$ cat src/rtl/load_align_unit.sv
// ---------------------------------------------------------------------------
// load_align_unit
//
// Load-data front end between the MEM stage and the L1 data cache. A load
// request (byte address + funct3) is turned into one or two word-aligned
// cache reads. The returned word(s) are merged, shifted down to the load
// offset, trimmed to the access size and sign/zero-extended.
// Boundary-crossing loads are either split into two reads
// (MISALIGNED_SPLIT=1) or reported as misaligned with no cache access
// (MISALIGNED_SPLIT=0).
//
// Parameters
//   XLEN             data/address width, 32 or 64
//   MISALIGNED_SPLIT 1 = split boundary-crossing loads, 0 = report them
//
// Ports
//   clock, reset       rising-edge clock, async active-low reset
//   req_valid/ready    load request handshake (ready only when idle)
//   req_funct3         load type (LB/LH/LW/LD/LBU/LHU/LWU)
//   req_addr           byte address of the load
//   mem_req_valid/addr word-aligned cache read request
//   mem_req_ready      cache accepts the read
//   mem_rsp_valid/data cache read data
//   rsp_valid          one-cycle result pulse, no backpressure
//   rsp_data           aligned/extended result, held until next response
//   rsp_misaligned     result is a misaligned report, not a load
//
// State table
//   state   | meaning
//   S_IDLE  | waiting for a request, req_ready=1
//   S_REQ0  | issuing read of the base word
//   S_WAIT0 | waiting for the base word
//   S_REQ1  | issuing read of the following word (split loads)
//   S_WAIT1 | waiting for the following word
//   S_RESP  | rsp_valid pulse with registered result
// ---------------------------------------------------------------------------
module load_align_unit #(
    parameter int XLEN             = 32,
    parameter bit MISALIGNED_SPLIT = 1'b1
) (
    input  logic            clock,
    input  logic            reset,
    input  logic            req_valid,
    output logic            req_ready,
    input  logic [2:0]      req_funct3,
    input  logic [XLEN-1:0] req_addr,
    output logic            mem_req_valid,
    output logic [XLEN-1:0] mem_req_addr,
    input  logic            mem_req_ready,
    input  logic            mem_rsp_valid,
    input  logic [XLEN-1:0] mem_rsp_data,
    output logic            rsp_valid,
    output logic [XLEN-1:0] rsp_data,
    output logic            rsp_misaligned
);

    localparam int BYTES = XLEN / 8;
    localparam int OFFW  = $clog2(BYTES);

    localparam logic [2:0] S_IDLE  = 3'd0;
    localparam logic [2:0] S_REQ0  = 3'd1;
    localparam logic [2:0] S_WAIT0 = 3'd2;
    localparam logic [2:0] S_REQ1  = 3'd3;
    localparam logic [2:0] S_WAIT1 = 3'd4;
    localparam logic [2:0] S_RESP  = 3'd5;

    logic [2:0]      state_q;
    logic [2:0]      f3_q;
    logic [OFFW-1:0] off_q;
    logic [XLEN-1:0] base_q;
    logic            split_q;
    logic [XLEN-1:0] lo_q;

    logic [OFFW-1:0] req_off;
    logic [XLEN-1:0] req_base;
    logic [4:0]      req_span;
    logic            req_split;

    // LD and LWU do not exist on a 32-bit datapath; they fall back to a raw
    // word read together with 111.
    function automatic logic is_legal(input logic [2:0] f3);
        if (f3 == 3'b111) return 1'b0;
        if ((XLEN == 32) && ((f3 == 3'b011) || (f3 == 3'b110))) return 1'b0;
        return 1'b1;
    endfunction

    function automatic logic [3:0] size_bytes(input logic [2:0] f3);
        if (!is_legal(f3)) return 4'(BYTES);
        case (f3[1:0])
            2'b00:   return 4'd1;
            2'b01:   return 4'd2;
            2'b10:   return 4'd4;
            default: return 4'd8;
        endcase
    endfunction

    // Merge, shift down to the byte offset, trim to size and extend.
    // funct3[2]=0 selects sign extension; for a full-width load the extension
    // mask is empty so LD passes through untouched.
    function automatic logic [XLEN-1:0] extract(
        input logic [XLEN-1:0] lo,
        input logic [XLEN-1:0] hi,
        input logic [OFFW-1:0] off,
        input logic [2:0]      f3
    );
        logic [2*XLEN-1:0] shifted;
        logic [XLEN-1:0]   mask;
        logic [XLEN-1:0]   msb;
        logic [XLEN-1:0]   val;
        int                nbits;
        if (!is_legal(f3)) return lo;
        shifted = {hi, lo} >> {off, 3'b000};
        nbits   = 8 * int'(size_bytes(f3));
        mask    = {XLEN{1'b1}} >> (XLEN - nbits);
        msb     = mask & ~(mask >> 1);
        val     = shifted[XLEN-1:0] & mask;
        if (!f3[2] && (|(val & msb))) val = val | ~mask;
        return val;
    endfunction

    always_comb begin
        req_off   = req_addr[OFFW-1:0];
        req_base  = {req_addr[XLEN-1:OFFW], {OFFW{1'b0}}};
        req_span  = 5'(req_off) + 5'(size_bytes(req_funct3));
        req_split = is_legal(req_funct3) && (req_span > 5'(BYTES));
    end

    always_ff @(posedge clock or negedge reset) begin
        if (!reset) begin
            state_q        <= S_IDLE;
            f3_q           <= 3'd0;
            off_q          <= '0;
            base_q         <= '0;
            split_q        <= 1'b0;
            lo_q           <= '0;
            rsp_data       <= '0;
            rsp_misaligned <= 1'b0;
        end else begin
            case (state_q)
                S_IDLE: begin
                    if (req_valid) begin
                        f3_q    <= req_funct3;
                        off_q   <= req_off;
                        base_q  <= req_base;
                        split_q <= req_split;
                        if (req_split && !MISALIGNED_SPLIT) begin
                            rsp_data       <= '0;
                            rsp_misaligned <= 1'b1;
                            state_q        <= S_RESP;
                        end else begin
                            state_q <= S_REQ0;
                        end
                    end
                end
                S_REQ0: begin
                    if (mem_req_ready) state_q <= S_WAIT0;
                end
                S_WAIT0: begin
                    if (mem_rsp_valid) begin
                        lo_q <= mem_rsp_data;
                        if (split_q) begin
                            state_q <= S_REQ1;
                        end else begin
                            rsp_data       <= extract(mem_rsp_data, '0, off_q, f3_q);
                            rsp_misaligned <= 1'b0;
                            state_q        <= S_RESP;
                        end
                    end
                end
                S_REQ1: begin
                    if (mem_req_ready) state_q <= S_WAIT1;
                end
                S_WAIT1: begin
                    if (mem_rsp_valid) begin
                        rsp_data       <= extract(lo_q, mem_rsp_data, off_q, f3_q);
                        rsp_misaligned <= 1'b0;
                        state_q        <= S_RESP;
                    end
                end
                S_RESP: begin
                    rsp_misaligned <= 1'b0;
                    state_q        <= S_IDLE;
                end
                default: state_q <= S_IDLE;
            endcase
        end
    end

    always_comb begin
        req_ready     = (state_q == S_IDLE);
        rsp_valid     = (state_q == S_RESP);
        mem_req_valid = (state_q == S_REQ0) || (state_q == S_REQ1);
        case (state_q)
            S_REQ0:  mem_req_addr = base_q;
            S_REQ1:  mem_req_addr = base_q + XLEN'(BYTES);
            default: mem_req_addr = '0;
        endcase
    end

endmodule
$ cat config.mk
export PLATFORM = ihp-sg13g2
export DESIGN_NAME = load_align_unit
export DESIGN_NICKNAME = d
export VERILOG_FILES = /design/src/rtl/load_align_unit.sv
export SDC_FILE = /design/constraint.sdc
export NUM_CORES = 1
export LEC_CHECK = 0
export ABC_CLOCK_PERIOD_IN_PS = 2000
export BUFFER_PORTS_ARGS = -buffer_cell sg13g2_buf_2
export CAP_MARGIN = 5
export CORE_ASPECT_RATIO = 1.75
export CORE_UTILIZATION = 46
export DETAILED_ROUTE_END_ITERATION = 10
export PLACE_DENSITY = 0.68
export SETUP_SLACK_MARGIN = 0.5
export SYNTH_ARGS = -nofsm -noshare
export SYNTH_HDL_FRONTEND = slang
export SYNTH_SLANG_ARGS = --single-unit
export TNS_END_PERCENT = 5
$ cat constraint.sdc
create_clock -name clock -period 2 [get_ports clock]
set_input_delay 0.3 -clock clock [delete_from_list [all_inputs] [get_ports clock]]
set_output_delay 0.3 -clock clock [all_outputs]
set_load 0.005 [all_outputs]
## Word-level counts from Yosys, hierarchy flattened

Index checks and enable logic that the tools add are counted.

| storage, ports and cells | value |
|---|---|
| bits in registers | 104 |
| input bits | 72 |
| output and inout port bits | 68 |

| cells by class | value |
|---|---|
| add/sub/neg operators | 4 |
| magnitude comparators | 1 |
| equality and inequality tests | 21 |
| shift-type cells | 4 |
| muxes and demuxes | 111 |
| bitwise operators | 12 |
| reduce and logical (&&, ||, !) cells | 19 |

Operators with widths:

| cell | number |
|---|---|
| 32-bit two-way mux | 9 |
| 32-bit bitwise AND | 6 |
| 32-bit one-hot mux with 2 select lines | 2 |
| 1-bit two-way mux | 78 |
| 31-bit inverter with 32-bit output | 2 |
| 32-bit inverter | 2 |
| 32-bit OR | 2 |
| 32-bit OR reduction | 2 |
| 32-bit by 32-bit >> shifter with 32-bit output, first input constant | 2 |
| 64-bit by 5-bit >> shifter with 32-bit output | 1 |
| 4-bit two-way mux | 12 |
| 32-bit by 3-bit adder with 32-bit output, second input constant | 1 |
| 32-bit by 5-bit >> shifter with 32-bit output | 1 |
| 4-bit one-hot mux with 3 select lines | 2 |
| 3-bit == test, second input constant | 6 |
| 3-bit two-way mux | 6 |
| 6-bit by 7-bit subtractor with 8-bit output, first input constant | 2 |
| 3-bit one-hot mux with 5 select lines | 1 |
| 3-bit by 2-bit == test with 1-bit output, second input constant | 4 |
| 2-bit inequality test, second input constant | 6 |
| 4-bit AND reduction | 2 |
| 2-bit by 4-bit adder with 5-bit output | 1 |
| 5-bit by 3-bit greater-than comparator with 1-bit output, second input constant | 1 |
| 5-bit AND reduction | 1 |
| 12 further kinds | 20 |

## Depth between registers and ports, before layout

Gate-level depths: netlist (run 1).

| depth | value |
|---|---|
| word-level depth | 55 |
| mapped depth | 9 |
| depth with buffers taken out | 5 |

## Least setup slack after synthesis (run 1)

No wires, ideal clock.

| timing path | value |
|---|---|
| kind | register to output |
| start point | register state_q[1] |
| end point | output port mem_req_addr[31] |
| arrival | 1274 ps |
| required time | 1700 ps |
| path slack | 426 ps |
| cell stages (with the launch flop) | 9 |
| path through | dfrbpq_1 -> buf_8 -> nand4_1 -> buf_4 -> or4_1 -> buf_4 -> nor4_2 -> nand4_1 -> mux2_1 |

| on the way | value |
|---|---|
| cells in the longest elaborated chain, start to end | 2 |
| elaborated cells between the ends (all ways) | 3 |

RTL lines:

| what | line | source |
|---|---|---|
| start, declared | 67 | `logic [2:0] state_q;` |
| start signal, assigned | 130 | `state_q <= S_IDLE;` |
| start signal, assigned | 149 | `state_q <= S_RESP;` |
| start signal, assigned | 151 | `state_q <= S_REQ0;` |
| 3-bit by 2-bit == test with 1-bit output or 3-bit by 1-bit == test with 1-bit output (tied branches) | 193 | `case (state_q)` |
| 32-bit one-hot mux with 2 select lines (*) | 193 |  |
| end, declared | 48 | `output logic [XLEN-1:0] mem_req_addr,` |

Mark *: on every way between the ends. The rest lies on a longest branch, timed or not.

## Final worst setup path (run 1)

| timing path | value |
|---|---|
| start point | register base_q[2] |
| end point | output port mem_req_addr[31] |

| on the way | value |
|---|---|
| cells in the longest elaborated chain, start to end | 2 |

RTL lines:

| what | line | source |
|---|---|---|
| start, declared | 70 | `logic [XLEN-1:0] base_q;` |
| start signal, assigned | 144 | `base_q <= req_base;` |
| 32-bit by 3-bit adder with 32-bit output | 195 | `S_REQ1: mem_req_addr = base_q + XLEN'(BYTES);` |
| 32-bit one-hot mux with 2 select lines | 193 |  |

Every way passes these cells.

==> flow_summary.ini, run 1 <==
[die]
row_count = 59
dieArea_um2 = 42800
die_y_um = 261
ioPinCount = 140
start_util_pct = 46.8
coreArea_um2 = 28700
n_tap_cell = 0
fp.dieW_um = 164

[logic_synthesis]
ys_seq_area_share_pct = 37.6
synth_ff_type = dfrbpq_1
synthTopCellsByArea = dfrbpq_1 38%, mux2_1 12%, mux4_1 7.4%
yosysUniqueCellTypes = 32
yosysTopAreaCell = dfrbpq_1
yosys.area.top_type_share_pct = 37.6
yosysMostFrequentCell = dfrbpq_1
ys_seq_elements = 103
netlist_area_um2 = 13400
synth_area_per_cell_um2 = 16.1
synth_commonest_cells = 103 x dfrbpq_1, 91 x mux2_1, 78 x buf_1
yosys_warnings = 1
syn_inst = 836

[finish]
drive_gt1_share_pct = 18.3
n_antenna_cell = 0
final_nets = 1092
area_delta_synth_final_pct = 16.7
layout.cells.non_filler = 1027
fin_area_um2 = 15700

[outcome]
status = finished, violations left
violations = max-fanout violations

[clock_tree]
cts_tree = done
cts_root_buf = buf_8
clk_pin_slew_worst_paths_ps = 30
cts_max_path_buffers = 2
clock-sinks = 103
clk_latency_ps = 300
ctsHtreeMaxLevel = 4
cts_made_buffers = 17

[critical_path]
crit-reg2reg-launch = state_q[1]
rr_worst_depth = 8
crit_end = mem_req_addr[31]
worst-path-buf-inv = 2
worstSetupEndpointType = primary output
cp_slowest_cell = or4_1
crit_fanout = 3
cp.required_ps = 1700
critical_path_depth = 7
cpLargestDelayFamily = simple AND/OR/NAND/NOR gates
cp-startpoint = base_q[2]
setup.worst_path.start_class = flop
arrival_ps = 1590
slowest_delay_ps = 240
crit_chain = nand4_1, buf_2, or4_1, nor4_2, nand4_1, mux2_1, buf_2
r2r-end = rsp_data[8]
critPathKind = flop to primary output
reg2reg_slack_ps = 280

[sta]
drv_fanout = 1
layout_min_cycle_time_ps = 1890
clock-skew-final_ps = 9.15
tightestPinTransition_ps = 444
tns_ps = 0
rsz0062_at_grt = yes
hold_violations = 0
maxSlewViolCount = 0
setup_violations = 0
max_clock_freq_mhz = 528
slew_headroom_pct = 82.3
period_share_pct = 94.6

[placement]
place_inst = 978
gp_congestion = 0.580
placed_area_um2 = 14600
portBuffers = 136
hpwl_um = 27500

[route]
drtIter0Drc = 644
wl_per_cell_um = 33.3
dr.pass1.iters = 5
drt-total-wl_um = 34200
drc = 0
vias = 7262
final_antenna_net_count = 0
vias_per_cell = 7.07

[pwr]
p_total_uw = 12100
ir_worst_vdd_uv = 15400
leakagePower_uw = 0.906
powerDensity_nw_per_um2 = 774

[global_routing]
grt_pass1_vias = 6825
antenna_found_initial = 0
grt_pass1_wl_um = 51100
grt_usage_pct = 10.7
grt_max_degree = 17
grt_overflow = 0

[flow_run]
drv_cap = 0

[min_path]
min_path_type = input pin to flop
==> sequential cells by signal, summed over array words and instances (netlist names) <==
signal and cells:
lo_q 32, rsp_data 32, base_q 30, f3_q 3, state_q 3, off_q 2, split_q 1
==> cell type report <==
cell class                 instances  area [um2]
clock inverter                     9        49.0
fill                            1616       13000
clock buffer                      17         749
inverter                          32         176
sequential                       103        5070
tie                                3        21.8
timing repair buffer             270        2250
multi-input combinational        593        7350
==> worst min-delay path by stage <==
stage             endpoint  cells after the start  slack (ps)          from
6_report         base_q[7]                      2         190   req_addr[7]
5_1_grt         base_q[18]                      2         160  req_addr[18]
4_1_cts         base_q[20]                      2         150  req_addr[20]
3_5_place_dp   rsp_data[3]                      2         290   rsp_data[3]
3_3_place_gp   rsp_data[5]                      2         280   rsp_data[5]
2_1_floorplan  rsp_data[7]                      2         270   rsp_data[7]
==> where the power goes <==
group,internal [uW],total (uW),switching [uW]
Sequential,4220,4900,682
Combinational,2690,5370,2680
Clock,1210,1840,630
Total,8120,12100,3990
==> worst register-to-register path, stage by stage, from the launching register on <==
cell and delay, ps:
dfrbpq_1 180, buf_1 70, buf_1 140, nand2b_1 110
o21ai_1 310, nand2_1 330, buf_1 240, a22oi_1 130
nand3_1 80
==> layer usage <==
metal	routed length, um	GRT usage [%]
Metal2	17500	28.9
Metal3	13600	14.8
Metal4	3100	0.597
Metal5	18	0
==> cells in the final DEF (no fill, tap or decap), types with 13 or more instances in the layout <==
| master | instances |
|---|---|
| o21ai_1 | 33 |
| dfrbpq_1 | 92 |
| buf_1 | 118 |
| a221oi_1 | 40 |
| nand3_1 | 25 |
| buf_16 | 16 |
| xor2_1 | 13 |
| mux2_1 | 91 |
| a21o_1 | 21 |
| a21oi_1 | 55 |
| nand2_1 | 60 |
| and2_1 | 24 |
| or2_1 | 17 |
| nor2b_1 | 18 |
| mux4_1 | 26 |
| buf_2 | 150 |
| nand4_1 | 22 |
| nor2_1 | 74 |
| a22oi_1 | 25 |
| inv_1 | 40 |
==> timing repair <==
action | CTS | global route
resized for setup | 10 | 9
hold buffers | 0 | 0
setup buffers | 18 | 5
setup endpoints to repair | 61 | 94
pin swaps | 11 | 6
==> metrics by stage <==
step	setup WS (ps)	util [%]	hold slack (ps)
finish	108	54.6	191
global route	29.0	54.6	162
CTS	99.3	54.3	154
detailed placement	226	51.0	285
global placement	247	51.0	280
floorplan	478	-	270
==> cell families (layout without fill, tap and decap cells) <==
family                 Yosys count  in the layout  synth area share [%]
other                            1              3                0.0541
XOR/XNOR                        24             24                  2.60
buffers and inverters          139            328                  7.78
multiplexers                   117            117                  19.7
flip-flops                     103            103                  37.6
AND/OR/NAND/NOR                275            275                  17.7
AO/OA/AOI/OAI                  177            177                  14.6
No activity file was read; power rests on OpenSTA's default activity.
==> run 2, diff against run 1 <==
SETUP_SLACK_MARGIN = unset   (was 0.5)
==> run 2 against run 1 <==
Compared with the run above:
- the run still ends with max-fanout violations unresolved
- count of clock-buffer cells in the layout did not move
- wire length barely moved
- design area fell by 0.52%
- utilization fell by 0.28 points
- sequential cell count did not move
- combinational power fell by 0.7%
- critical path depth rose by 1
- first-iteration DRC count rose by 16%
==> flow_summary.ini, run 2 (synthesized netlist as in run 1, its figures left out) <==
[die]
start_util_pct = 46.8
dieArea_um2 = 42800
fp.dieW_um = 164
n_tap_cell = 0
ioPinCount = 140
die_y_um = 261
row_count = 59
coreArea_um2 = 28700

[critical_path]
setup.worst_path.start_class = flop
critPathKind = flop to primary output
cp.required_ps = 1700
arrival_ps = 1680
worstSetupEndpointType = primary output
crit_fanout = 4

[clock_tree]
cts_max_path_buffers = 2
clk_latency_ps = 310
cts_root_buf = buf_8
ctsHtreeMaxLevel = 4
cts_tree = done
clk_pin_slew_worst_paths_ps = 30
cts_made_buffers = 17
clock-sinks = 103

[sta]
tns_ps = 0
slew_headroom_pct = 81.3
setup_violations = 0
hold_violations = 0
post-route-worst-setup-slack_ps = 24.9
maxSlewViolCount = 0
clock-skew-final_ps = 14.4
period_share_pct = 98.8
max_clock_freq_mhz = 506
rsz0062_at_grt = yes
drv_fanout = 1
layout_min_cycle_time_ps = 1980
tightestPinTransition_ps = 468

[finish]
final_nets = 1082
layout.cells.non_filler = 1017
layout.filler_cells = 1653
drive_gt1_share_pct = 17.9
layout_commonest_cell = buf_2
fin_area_um2 = 15600
utilization_pct = 54.3
n_antenna_cell = 0
area_delta_synth_final_pct = 16.0
final_cell_mix = 150 x buf_2, 106 x buf_1, 97 x dfrbpq_1
top_regs = lo_q x32, rsp_data x32, base_q x30

[route]
top_layer = Metal5
wl_metal2_um = 18200
drt-total-wl_um = 34200
vias_per_cell = 7.10
drtIter0Drc = 750
final_antenna_net_count = 0
drc = 0
metal4_length_um = 3530
dr.pass1.iters = 5
metal3_length_um = 12500
vias = 7216
wl_per_cell_um = 33.7

[placement]
gp_congestion = 0.561
place_inst = 969
portBuffers = 136
placed_area_um2 = 14600
place_ws_ps = 176
hpwl_um = 27400

[global_routing]
grt_usage_pct = 10.7
grt_overflow = 0
grt_pass1_vias = 6831
antenna_found_initial = 0
grt_pass1_wl_um = 50400
grt_max_degree = 17

[flow_run]
drv_cap = 0

[outcome]
violations = max-fanout violations
status = finished, violations left

[min_path]
min_path_type = input pin to flop

[pwr]
powerDensity_nw_per_um2 = 776
leakagePower_uw = 0.903
ir_worst_vdd_uv = 11300
==> run 2: changes by cell type in the layout (fill, tap and decap cells not counted), moves of 2 or more <==
cell	previous run	this run
dfrbpq_2	11	6
buf_4	2	4
dfrbpq_1	92	97
buf_1	118	106
==> run 2: cell type report <==
cell class	count	area, um2	area share, %
Clock inverter	9	49.0	0.315
Tie cell	3	21.8	0.140
Inverter	32	174	1.12
Multi-Input combinational cell	593	7330	47.1
Timing Repair Buffer	260	2190	14.1
Sequential cell	103	5060	32.5
Clock buffer	17	749	4.81
==> run 2: metal layers <==
layer / vias up / GRT usage, %
Metal3: 423 / 13.5
Metal2: 3367 / 29.9
Metal5: - / 0
Metal4: 2 / 0.885
Metal1: 3424 / -
==> run 2: path summary, 6_finish.rpt <==
kind	start	endpoint	slack, ps	cells past startpoint
worst max register to register	state_q[1]	rsp_data[6]	250	9
worst min-delay path	mem_req_ready	state_q[0]	190	2
worst max-delay path	state_q[1]	mem_req_addr[30]	20	8
worst min register to register	state_q[2]	state_q[1]	280	1
min in group asynchronous	reset	base_q[3]	270	1
max in group asynchronous	reset	base_q[23]	1150	4
==> run 2: critical path: stages (launching register included) <==
cell,delay (ps)
dfrbpq_2,200
nand4_1,140
buf_4,120
or4_1,270
nor4_2,180
buf_2,130
nand3_1,100
mux2_1,160
buf_2,80
==> run 2: timing repair <==
action / 4_1_cts / 5_1_grt
hold buffers: 0 / 0
setup buffers: 7 / 15
endpoints found under the setup margin: 18 / 15
endpoints found under the hold margin: 0 / 0
resized for setup: 2 / 8
pin swaps: 6 / 7
==> run 2: power breakdown <==
| part | total, uW | switching, uW | internal [uW] |
|---|---|---|---|
| registers | 4900 | 695 | 4210 |
| logic | 5330 | 2650 | 2680 |
| clock network | 1860 | 648 | 1210 |
==> run 2: per-stage QoR <==
| step | total power [uW] | hold slack, ps |
|---|---|---|
| final | 12100 | 187 |
| after detailed placement | 10100 | 262 |
| after global placement | 10100 | 280 |
| after floorplan | 8460 | 270 |
| after CTS | 12000 | 161 |
| after global routing | 12800 | 151 |
==> run 3, diff against run 2 <==
MAX_ROUTING_LAYER = Metal4   (was unset)
RECOVER_POWER = 25   (was unset)
==> run 3 against run 2 <==
Compared with the run above:
- the flow still finishes with violations (max-fanout violations)
- combinational power hardly changed
- register-to-register slack hardly changed
- sequential share of layout area hardly changed
- sequential cell count stayed put
- critical path depth stayed put
- total power hardly changed
- critical path type unchanged
- critical endpoint unchanged
- via count hardly changed
- hold slack worse by 0.63 ps
- maximum frequency is 0.21% lower
- first-iteration DRC count is 0.27% higher
- cell count hardly changed
==> flow_summary.ini, run 3 (synthesized netlist as in run 1, its figures left out) <==
[outcome]
status = finished, violations left
violations = max-fanout violations

[route]
metal4_length_um = 3500
dr.pass1.iters = 5
wl_metal2_um = 18200
drtIter0Drc = 752
wl_per_cell_um = 33.7
drc = 0
metal3_length_um = 12600
drt-total-wl_um = 34300
final_antenna_net_count = 0
vias_per_cell = 7.09
vias = 7220

[critical_path]
r2r-end = rsp_data[0]
crit_end = mem_req_addr[30]
cp-startpoint = base_q[2]
cp.required_ps = 1700
rr_worst_depth = 9
cp_common_cell = buf_2
worstSetupEndpointType = primary output
cpLargestDelayFamily = simple AND/OR/NAND/NOR gates
critPathKind = flop to primary output
crit_fanout = 4
reg2reg_slack_ps = 240
setup.worst_path.start_class = flop
slowest_delay_ps = 270
crit-reg2reg-launch = state_q[1]
critical_path_depth = 8
cp_slowest_cell = or4_1
worst-path-buf-inv = 3
crit_chain = nand4_1, buf_4, or4_1, nor4_2, buf_2, nand3_1, mux2_1, buf_2
arrival_ps = 1680

[finish]
final_nets = 1083
fin_area_um2 = 15600
area_delta_synth_final_pct = 16.0
layout.cells.non_filler = 1018
n_antenna_cell = 0
top_regs = lo_q x32, rsp_data x32, base_q x30
layout_commonest_cell = buf_2
final_cell_mix = 149 x buf_2, 109 x buf_1, 97 x dfrbpq_1
multi_input_area_um2 = 7330
drive_gt1_share_pct = 17.7
regArea_um2 = 5060
layout.filler_cells = 1654

[sta]
drv_fanout = 1
rsz0062_at_grt = yes
clock-skew-final_ps = 13.5
post-route-worst-setup-slack_ps = 20.7
tns_ps = 0
setup_violations = 0
max_clock_freq_mhz = 505
tightestPinTransition_ps = 467
slew_headroom_pct = 81.4
layout_min_cycle_time_ps = 1980
maxSlewViolCount = 0
hold_violations = 0
period_share_pct = 99.0

[clock_tree]
clk_pin_slew_worst_paths_ps = 30
ctsHtreeMaxLevel = 4
cts_made_buffers = 17
cts_max_path_buffers = 2
clock-sinks = 103
cts_tree = done
cts_root_buf = buf_8
hold_buffers = 0
clk_latency_ps = 310

[placement]
place_ws_ps = 176
place_inst = 969
placed_area_um2 = 14600
hpwl_um = 27400
gp_congestion = 0.703
portBuffers = 136

[pwr]
p_total_uw = 12100
ir_worst_vdd_uv = 11300
leakagePower_uw = 0.903
powerDensity_nw_per_um2 = 776

[flow_run]
drv_cap = 0

[die]
start_util_pct = 46.8
fp.dieW_um = 164
die_y_um = 261
dieArea_um2 = 42800
row_count = 59
coreArea_um2 = 28700
n_tap_cell = 0
ioPinCount = 140

[global_routing]
grt_pass1_wl_um = 50500
grt_pass1_vias = 6871
grt_overflow = 0
grt_max_degree = 17
grt_usage_pct = 14.7
antenna_found_initial = 0

[min_path]
min_path_type = input pin to flop
holdPathStages = 2
==> run 3: cell types whose count changed in the layout (fill, tap and decap cells not counted), sizes merged <==
cell | previous run | this run
buf | 277 | 278
==> run 3: where the power goes <==
group / total (uW) / internal, uW / switching [uW]
logic: 5340 / 2680 / 2660
clock network: 1850 / 1210 / 641
registers: 4900 / 4210 / 689
==> run 3: metal layers <==
layer	share of wire [%]	global-route usage (%)
Metal3	37	13.5
Metal2	53	29.9
Metal4	10	0.885
Metal5	0	-
==> run 3: timing repair <==
| action | in CTS | in global routing |
|---|---|---|
| setup buffers | 7 | 16 |
| gates resized for setup | 2 | 9 |
| pin swaps | 6 | 7 |
| endpoints found under the setup margin | 18 | 15 |
==> run 3: through the flow <==
step / util (%) / hold slack, ps
detailed placement: 50.8 / 262
CTS: 53.9 / 161
global route: 54.3 / 154
floorplan: - / 270
global placement: 50.8 / 280
finish: 54.3 / 186
==> run 3: how the worst min path moves through the flow <==
stage,slack [ps],startpoint,to
floorplan,270,rsp_data[7],rsp_data[7]
global placement,280,rsp_data[4],rsp_data[4]
detailed placement,260,state_q[2],state_q[1]
CTS,160,mem_req_ready,state_q[0]
global route,150,req_addr[26],base_q[26]
finish,190,mem_req_ready,state_q[0]
==> run 3: layout make-up <==
type,instances,share of cell area [%]
sequential,103,32.5
multi-input combinational,593,47.1
clock inverter,9,0.315
clock buffer,17,4.81
timing repair buffer,261,14.0
inverter,32,1.12
tie,3,0.140
